<file path="src/rtl/led_ripple_pkg.sv">
// Shared definitions for the LED ripple bus: monitor FSM states, default bus
// width and the rotation-direction encodings.
package led_ripple_pkg;

  typedef enum logic [1:0] {
    HUNT    = 2'd0,
    ACQUIRE = 2'd1,
    LOCKED  = 2'd2
  } state_e;

  localparam int DEFAULT_WIDTH = 8;

  localparam int DIR_UP   = 0;
  localparam int DIR_DOWN = 1;

endpackage

</file>
<file path="src/rtl/led_ripple_monitor_onehot_check.sv">
// Combinational one-hot detector and binary index encoder for the LED bus.
module onehot_check #(
  parameter int WIDTH = 8,
  parameter int IDX_W = (WIDTH > 1) ? $clog2(WIDTH) : 1
) (
  input  logic [WIDTH-1:0] vec,
  output logic             is_onehot,
  output logic [IDX_W-1:0] idx
);

  always_comb begin
    is_onehot = (vec != '0) && ((vec & (vec - WIDTH'(1))) == '0);
    idx       = '0;
    for (int i = 0; i < WIDTH; i++) begin
      if (vec[i]) idx = IDX_W'(i);
    end
  end

endmodule

</file>
<file path="src/rtl/led_ripple_monitor.sv">
// Receive-side observer for the LED ripple bus: locks onto the rotation, tracks
// position and laps, and raises sticky errors. Optional error counter: LED_RIPPLE_MON_ERRCNT_EN.
module led_ripple_monitor
  import led_ripple_pkg::*;
#(
  parameter int WIDTH        = DEFAULT_WIDTH,
  parameter int DIR          = DIR_UP,
  parameter int STEP_TIMEOUT = 50_000_000,
  parameter int LOCK_STEPS   = 3
) (
  input  logic                     clk,
  input  logic                     rst_n,
  input  logic [WIDTH-1:0]         led,
  input  logic                     clr_err,
  output logic                     locked,
  output logic [$clog2(WIDTH)-1:0] pos,
  output logic [15:0]              lap_count,
  output logic                     err_onehot,
  output logic                     err_step,
  output logic                     err_timeout,
  output logic [7:0]               err_count
);

  localparam int POS_W = $clog2(WIDTH);
  localparam int ST_W  = (STEP_TIMEOUT > 2) ? $clog2(STEP_TIMEOUT) : 1;
  localparam int SC_W  = $clog2(LOCK_STEPS + 1);
  localparam logic [ST_W-1:0]  STALL_MAX = ST_W'(STEP_TIMEOUT - 1);
  localparam logic [POS_W-1:0] WRAP_POS  = (DIR == DIR_UP) ? '0 : POS_W'(WIDTH - 1);

  state_e            state_q, state_d;
  logic [WIDTH-1:0]  led_q;
  logic [ST_W-1:0]   stall_q, stall_d;
  logic [SC_W-1:0]   step_q, step_d;
  logic [POS_W-1:0]  pos_q, pos_d;
  logic [15:0]       lap_q, lap_d;
  logic              locked_q, locked_d;
  logic              err_onehot_q, err_onehot_d;
  logic              err_step_q, err_step_d;
  logic              err_timeout_q, err_timeout_d;

  logic              led_onehot;
  logic [POS_W-1:0]  led_idx;
  logic [WIDTH-1:0]  exp_next;
  logic              transition, valid_step, timeout_hit;
  logic              new_onehot, new_step, new_timeout;

  onehot_check #(.WIDTH(WIDTH), .IDX_W(POS_W)) u_onehot (
    .vec      (led),
    .is_onehot(led_onehot),
    .idx      (led_idx)
  );

  always_comb begin
    exp_next    = (DIR == DIR_UP) ? {led_q[WIDTH-2:0], led_q[WIDTH-1]}
                                  : {led_q[0], led_q[WIDTH-1:1]};
    transition  = (led != led_q);
    valid_step  = transition && led_onehot && (led == exp_next);
    // A transition always cancels a timeout in the same cycle.
    timeout_hit = !transition && (stall_q == STALL_MAX);

    if (transition)              stall_d = '0;
    else if (stall_q == STALL_MAX) stall_d = stall_q;
    else                         stall_d = stall_q + ST_W'(1);

    state_d     = state_q;
    step_d      = step_q;
    pos_d       = pos_q;
    lap_d       = lap_q;
    new_onehot  = 1'b0;
    new_step    = 1'b0;
    new_timeout = 1'b0;

    case (state_q)
      HUNT: begin
        if (transition && led_onehot) begin
          state_d = ACQUIRE;
          step_d  = '0;
        end
      end
      ACQUIRE: begin
        if (valid_step) begin
          step_d = step_q + SC_W'(1);
          if (step_q == SC_W'(LOCK_STEPS - 1)) begin
            state_d = LOCKED;
            pos_d   = led_idx;
          end
        end else if (transition || timeout_hit) begin
          state_d = HUNT;
        end
      end
      LOCKED: begin
        if (valid_step) begin
          pos_d = led_idx;
          if (led_idx == WRAP_POS && lap_q != 16'hFFFF) lap_d = lap_q + 16'd1;
        end else if (transition && !led_onehot) begin
          new_onehot = 1'b1;
          state_d    = HUNT;
        end else if (transition) begin
          new_step = 1'b1;
          state_d  = HUNT;
        end else if (timeout_hit) begin
          new_timeout = 1'b1;
          state_d     = HUNT;
        end
      end
      default: state_d = HUNT;
    endcase

    locked_d = (state_d == LOCKED);

    // A fresh error overrides a coincident clear.
    err_onehot_d  = (err_onehot_q  && !clr_err) || new_onehot;
    err_step_d    = (err_step_q    && !clr_err) || new_step;
    err_timeout_d = (err_timeout_q && !clr_err) || new_timeout;
  end

  always_ff @(posedge clk or negedge rst_n) begin
    if (!rst_n) begin
      state_q       <= HUNT;
      led_q         <= '0;
      stall_q       <= '0;
      step_q        <= '0;
      pos_q         <= '0;
      lap_q         <= '0;
      locked_q      <= 1'b0;
      err_onehot_q  <= 1'b0;
      err_step_q    <= 1'b0;
      err_timeout_q <= 1'b0;
    end else begin
      state_q       <= state_d;
      led_q         <= led;
      stall_q       <= stall_d;
      step_q        <= step_d;
      pos_q         <= pos_d;
      lap_q         <= lap_d;
      locked_q      <= locked_d;
      err_onehot_q  <= err_onehot_d;
      err_step_q    <= err_step_d;
      err_timeout_q <= err_timeout_d;
    end
  end

`ifdef LED_RIPPLE_MON_ERRCNT_EN
  logic [7:0] err_count_q, err_count_d;

  always_comb begin
    err_count_d = err_count_q;
    if ((new_onehot || new_step || new_timeout) && err_count_q != 8'hFF)
      err_count_d = err_count_q + 8'd1;
  end

  always_ff @(posedge clk or negedge rst_n) begin
    if (!rst_n) err_count_q <= 8'd0;
    else        err_count_q <= err_count_d;
  end

  assign err_count = err_count_q;
`else
  assign err_count = 8'd0;
`endif

  assign locked      = locked_q;
  assign pos         = pos_q;
  assign lap_count   = lap_q;
  assign err_onehot  = err_onehot_q;
  assign err_step    = err_step_q;
  assign err_timeout = err_timeout_q;

endmodule
</file>
<file path="config.mk">
export PLATFORM = ihp-sg13g2
export DESIGN_NAME = led_ripple_monitor
export DESIGN_NICKNAME = d
export VERILOG_FILES = /design/src/rtl/led_ripple_pkg.sv /design/src/rtl/led_ripple_monitor_onehot_check.sv /design/src/rtl/led_ripple_monitor.sv
export SDC_FILE = /design/constraint.sdc
export NUM_CORES = 1
export LEC_CHECK = 0
export ABC_AREA = 0
export ABC_CLOCK_PERIOD_IN_PS = 2800
export CORE_UTILIZATION = 30
export DETAILED_ROUTE_END_ITERATION = 8
export DONT_BUFFER_PORTS = 1
export PLACE_DENSITY_LB_ADDON = 0.05
export SLEW_MARGIN = 10
export SYNTH_ARGS = -nofsm -noshare
export SYNTH_HDL_FRONTEND = slang
export SYNTH_HIERARCHICAL = 1
export SYNTH_SLANG_ARGS = --single-unit
</file>
<file path="constraint.sdc">
create_clock -name clk -period 2.8 [get_ports clk]
set_input_delay 0.28 -clock clk [delete_from_list [all_inputs] [get_ports clk]]
set_output_delay 0.28 -clock clk [all_outputs]
set_load 0.005 [all_outputs]
</file>
==> flow_metrics.env, run 1 <==
export IMPL_fin_crit_sh_pct=66.9
export IMPL_drt_iter0_drc=58
export IMPL_status="complete, but fails checks"
export IMPL_max_slew_margin_pct=84.2
export IMPL_ant_nets=0
export IMPL_fp_dieH_um=170
export IMPL_leakage_uw=0.761
export IMPL_worstPathRequired_ps=3000
export IMPL_die_area_sq_mm=0.0290
export IMPL_root_buffer="buf_4"
export IMPL_wl_metal2_um=5370
export IMPL_cts_clk_slew_worst_paths_ps=30
export IMPL_nWellTaps=0
export IMPL_grt_pass1_wl_um=15800
export IMPL_grt_pass1_vias=2369
export IMPL_overflow=0
export IMPL_vias=2135
export IMPL_start_util_pct=30.8
export IMPL_synth_area_leaders="dfrbpq_1, xor2_1, xnor2_1, nor2_1, nand4_1"
export IMPL_synth_warnings=4
export IMPL_end_kind="flop"
export IMPL_clock_latency_ps=320
export IMPL_tritoncts="built"
export IMPL_crit_path_max_fanout=7
export IMPL_routabilityCongestion=0.466
export IMPL_fin_ws_ps=926
export IMPL_ctsLongestPathBuffers=2
export IMPL_power_density_mw_per_mm2=311
export IMPL_synth_cell_types=31
export IMPL_nNetsFinal=336
export IMPL_metal3_length_um=4070
export IMPL_pre_cts_ws_ps=598
export IMPL_finalSetupViolations=0
export IMPL_ir_drop_v=0.00206
export IMPL_wl_metal4_um=25
export IMPL_fin_cells=327
export IMPL_holdCritPathClass="in -> async"
export IMPL_final_common_cell="dfrbpq_1"
export IMPL_cp_arrival_ps=2080
export IMPL_drive_gt1_share_pct=8.56
export IMPL_synth_top_area_share_pct=53.4
export IMPL_h_tree_depth=4
export IMPL_tns_ps=0
export IMPL_netlist_instances=298
export IMPL_grt_start_max_net_pins=61
export IMPL_die_width_um=170
export IMPL_clkSinkCount=60
export IMPL_syn_to_final_growth_pct=9.89
export IMPL_fin_skew_ps=2.66
export IMPL_first_pass_iters=4
export IMPL_drv_fanout=1
export IMPL_antenna_cells=0
export IMPL_synth_seq_cells=60
export IMPL_avgSynthCellArea_sq_um=18.5
export IMPL_netlist_area_sq_mm=0.00550
export IMPL_antenna_found_initial=0
export IMPL_yosysSeqAreaShare_pct=53.4
export IMPL_dp_cells=298
export IMPL_rows=35
export IMPL_worst_pin_slew_ps=396
export IMPL_portBuffers=0
export IMPL_rsz0062_at_grt="false"
export IMPL_cts_buffers=17
export IMPL_avgViaCountPerCell=6.53
export IMPL_cap_violations=0
export IMPL_yosysTopAreaCell="dfrbpq_1"
export IMPL_cts_setup_buffers=0
export IMPL_violations="fanout limit"
export IMPL_core_area_sq_mm=0.0178
export IMPL_setup_worst_path_start_class="input pin"
export IMPL_path_class="in -> reg"
export IMPL_grt_use_total_pct=4.89
export IMPL_drc=0
export IMPL_place_hpwl_um=6590
export IMPL_wirelength_um=9460
export IMPL_ios=42
export IMPL_period_minus_slack_ps=1870
export IMPL_wire_per_inst_um=28.9
export IMPL_most_common_layout_cells="dfrbpq_1, xor2_1, nor2_1"
export IMPL_r2r_cells=6
export IMPL_max_freq_mhz=534
export IMPL_slew_viol_final=0
export IMPL_hold_viol_final=0
per-layer routing:
| layer | vias to the layer above | part of all wire (%) | GRT usage [%] |
|---|---|---|---|
| Metal4 | 0 | 0.26 | 0 |
| Metal3 | 9 | 43 | 7.80 |
| Metal5 | - | 0 | 0 |
| Metal2 | 999 | 57 | 12.2 |
| Metal1 | 1127 | - | - |
path summary, 6_finish.rpt:
| path | endpoint | slack (ps) | startpoint |
|---|---|---|---|
| min in group clk | err_timeout | 80 | clr_err |
| max | lap_count[12] | 930 | led[6] |
| max in group asynchronous | stall_q[14] | 2710 | rst_n |
| max reg2reg | lap_count[6] | 1240 | led_q[3] |
| min reg2reg | err_timeout | 310 | err_timeout |
| min | lap_count[1] | 60 | rst_n |
cell usage after synthesis, drive strengths merged:
master	count
dfrbpq	60
xor2	32
nor2	29
nand2	21
nand4	18
xnor2	18
nand3	14
nand2b	13
a21oi	12
buf	10
nor4	9
o21ai	8
nor3	7
or2	7
and2	6
and4	6
inv	6
and3	5
mux2	5
a21o	3
or4	3
nor2b	2
a221oi	1
a22oi	1
nand3b	1
tielo	1
what timing repair did:
action,in CTS,in global routing
hold buffers,8,0
gates resized for setup,0,0
setup endpoints to repair,0,0
endpoints found under the hold margin,8,0
power breakdown:
part	switching, uW	internal [uW]
Combinational	15.0	19.6
Sequential	3.17	1160
Clock	250	433
Total	268	1610
cells by family after synthesis:
group | Yosys count | share of synthesized area, %
simple gates | 141 | 25.2
flops | 60 | 53.4
xor+xnor | 50 | 13.2
compound gates | 25 | 4.55
buf+inv | 16 | 1.91
mux | 5 | 1.65
other cells | 1 | 0.132
sequential cells by signal, summed over array words and instances, names as in the netlist:
name / cells
err_timeout: 1
err_step: 1
locked: 1
led_q: 8
stall_q: 26
err_onehot: 1
lap_count: 16
state_q: 1
step_q: 2
pos: 3
critical path, stage by stage:
cell      delay [ps]
or4_1            270
nor2_1            90
o21ai_1           60
a221oi_1         330
nand2b_1         160
nor4_2           230
nand4_1          160
nor3_2           190
and4_1           210
xor2_1            90
metrics by stage:
| stage | power, uW | utilization, % | cell area (sq um) | hold slack, ps |
|---|---|---|---|---|
| 2_1_floorplan | 1200 | - | 5550 | 272 |
| 3_3_place_gp | 1200 | 30.8 | 5500 | 303 |
| 3_5_place_dp | 1200 | 30.8 | 5500 | 305 |
| 4_1_cts | 1900 | 33.9 | 6050 | 66.9 |
| 5_1_grt | 1950 | 33.9 | 6050 | 48.7 |
| 6_report | 1880 | 33.9 | 6050 | 56.8 |
final cells by class:
| class | instances | area, sq um |
|---|---|---|
| multi-input combinational | 221 | 2450 |
| sequential | 60 | 2940 |
| clock inverter | 4 | 21.8 |
| tie | 8 | 58.1 |
| clock buffer | 17 | 392 |
| timing repair buffer | 11 | 152 |
| inverter | 6 | 32.7 |
| fill | 1160 | 11800 |
Note: power is estimated with default switching activity, not from simulation.
==> run 2, diff against run 1 <==
Settings changed: ABC_CLOCK_PERIOD_IN_PS 2800 to 1800.
Clock period 2.8 ns to 1.8 ns, I/O delays scaled along.
==> run 2 against run 1 <==
Compared with the run above: the flow still finishes with violations (fanout limit); design area is 3.0% higher; register-to-register slack worse by 920 ps; non-clock buffer count is 19 higher; largest power group unchanged.
==> flow_metrics.env, run 2 (same netlist as run 1, synthesis figures left out) <==
export IMPL_cts_clk_slew_worst_paths_ps=30
export IMPL_status="complete, but fails checks"
export IMPL_crit_path_max_fanout=6
export IMPL_holdCritPathClass="in -> reg"
export IMPL_final_area_sq_mm=0.00623
export IMPL_fin_ws_ps=321
export IMPL_critical_path_max_stage_delay_ps=310
export IMPL_slew_viol_final=0
export IMPL_end_kind="flop"
export IMPL_path_cells="nand4_1 > nor4_2 > nand4_1 > nor3_1 > xnor2_1 > nor2_1"
export IMPL_cp_arrival_ps=1680
export IMPL_root_buffer="buf_4"
export IMPL_power_density_mw_per_mm2=475
export IMPL_utilization_pct=34.9
export IMPL_clock_latency_ps=330
export IMPL_max_slew_margin_pct=89.1
export IMPL_r2r_end="stall_q[23]"
export IMPL_violations="fanout limit"
export IMPL_rows=35
export IMPL_regToRegSetupSlack_ps=320
export IMPL_regMostFlops="stall_q"
export IMPL_path_common_cell="nand4_1"
export IMPL_slowest_stage="nor4_2"
export IMPL_drv_fanout=1
export IMPL_drt_iter0_drc=54
export IMPL_overflow=0
export IMPL_finalSetupViolations=0
export IMPL_cts_buffers=17
export IMPL_start_util_pct=30.8
export IMPL_period_minus_slack_ps=1480
export IMPL_portBuffers=0
export IMPL_leakage_uw=0.748
export IMPL_vias=2122
export IMPL_ant_nets=0
export IMPL_pre_cts_ws_ps=36.2
export IMPL_worst_pin_slew_ps=272
export IMPL_ctsLongestPathBuffers=2
export IMPL_grt_pass1_wl_um=15700
export IMPL_holdPathEnd="pos[2]"
export IMPL_grt_pass1_vias=2306
export IMPL_ios=42
export IMPL_fin_crit_sh_pct=82.2
export IMPL_core_area_sq_mm=0.0178
export IMPL_path_class="reg -> reg"
export IMPL_drive_gt1_share_pct=8.38
export IMPL_syn_to_final_growth_pct=13.2
export IMPL_ir_drop_v=0.00322
export IMPL_die_area_sq_mm=0.0290
export IMPL_holdPathStages=2
export IMPL_drc=0
export IMPL_cap_violations=0
export IMPL_r2r_start="stall_q[0]"
export IMPL_nWellTaps=0
export IMPL_avgViaCountPerCell=6.13
export IMPL_min_from="led[5]"
export IMPL_tns_ps=0
export IMPL_h_tree_depth=4
export IMPL_grt_start_max_net_pins=28
export IMPL_rsz0062_at_grt="false"
export IMPL_fill_cells=1167
export IMPL_routabilityCongestion=0.468
export IMPL_antenna_found_initial=0
export IMPL_largest_reg_flops=26
export IMPL_fp_dieH_um=170
export IMPL_tritoncts="built"
export IMPL_fin_skew_ps=3.34
export IMPL_antenna_cells=0
export IMPL_clkSinkCount=60
export IMPL_setup_worst_path_start_class="flop"
export IMPL_dpl_cell_area_sq_mm=0.00555
export IMPL_hold_viol_final=0
export IMPL_cts_resized=0
export IMPL_worstPathRequired_ps=2010
export IMPL_first_pass_iters=4
export IMPL_wirelength_um=10100
export IMPL_die_width_um=170
export IMPL_wire_per_inst_um=29.1
export IMPL_most_common_layout_cells="dfrbpq_1, xor2_1, nor2_1"
export IMPL_nNetsFinal=355
export IMPL_cts_setup_buffers=0
export IMPL_final_common_cell="dfrbpq_1"
export IMPL_r2r_cells=6
export IMPL_grt_use_total_pct=4.97
export IMPL_place_hpwl_um=6670
export IMPL_max_freq_mhz=676
-- run 2: routing by layer --
layer	vias up	wire length, um	track usage, %
Metal2	955	5720	12.5
Metal5	-	0	0
Metal1	1161	-	-
Metal4	0	29	0
Metal3	6	4330	7.90
-- run 2: critical path: cells and delay by family (launching register included) --
kind          cells  cell delay, ps
xor+xnor          1             120
simple gates      5            1000
flops             1             240
-- run 2: final cells by class --
class / count / area, sq um / area share [%]
flip-flops and latches: 60 / 2940 / 47.2
multi-input cells: 221 / 2450 / 39.4
clock buffers: 17 / 392 / 6.29
repair buffers: 30 / 334 / 5.36
tie cells: 8 / 58.1 / 0.932
inverters: 6 / 32.7 / 0.524
clock inverters: 4 / 21.8 / 0.350
-- run 2: what timing repair did --
| action | CTS | global route |
|---|---|---|
| hold buffers | 12 | 0 |
| endpoints found under the setup margin | 0 | 0 |
| endpoints found under the hold margin | 38 | 0 |
-- run 2: how the worst max path moves through the flow --
stage | from | to | cells after the start
3_5_place_dp | led[6] | lap_count[10] | 11
4_1_cts | stall_q[0] | stall_q[23] | 6
5_1_grt | stall_q[0] | stall_q[23] | 6
6_report | stall_q[0] | stall_q[23] | 6
2_1_floorplan | led[6] | lap_count[12] | 10
3_3_place_gp | led[6] | lap_count[3] | 10
-- run 2: metrics by stage --
stage	instances	total power (uW)	hold WS, ps
3_5_place_dp	304	1870	214
3_3_place_gp	304	1870	214
6_report	346	2960	134
4_1_cts	337	2990	122
5_1_grt	346	3070	133
2_1_floorplan	305	1860	212
-- run 2: report_power, final --
part	total (uW)	internal [uW]	switching, uW
registers	1810	1800	4.82
logic	82.3	38.2	44.0
clock network	1070	674	394
total	2960	2510	443
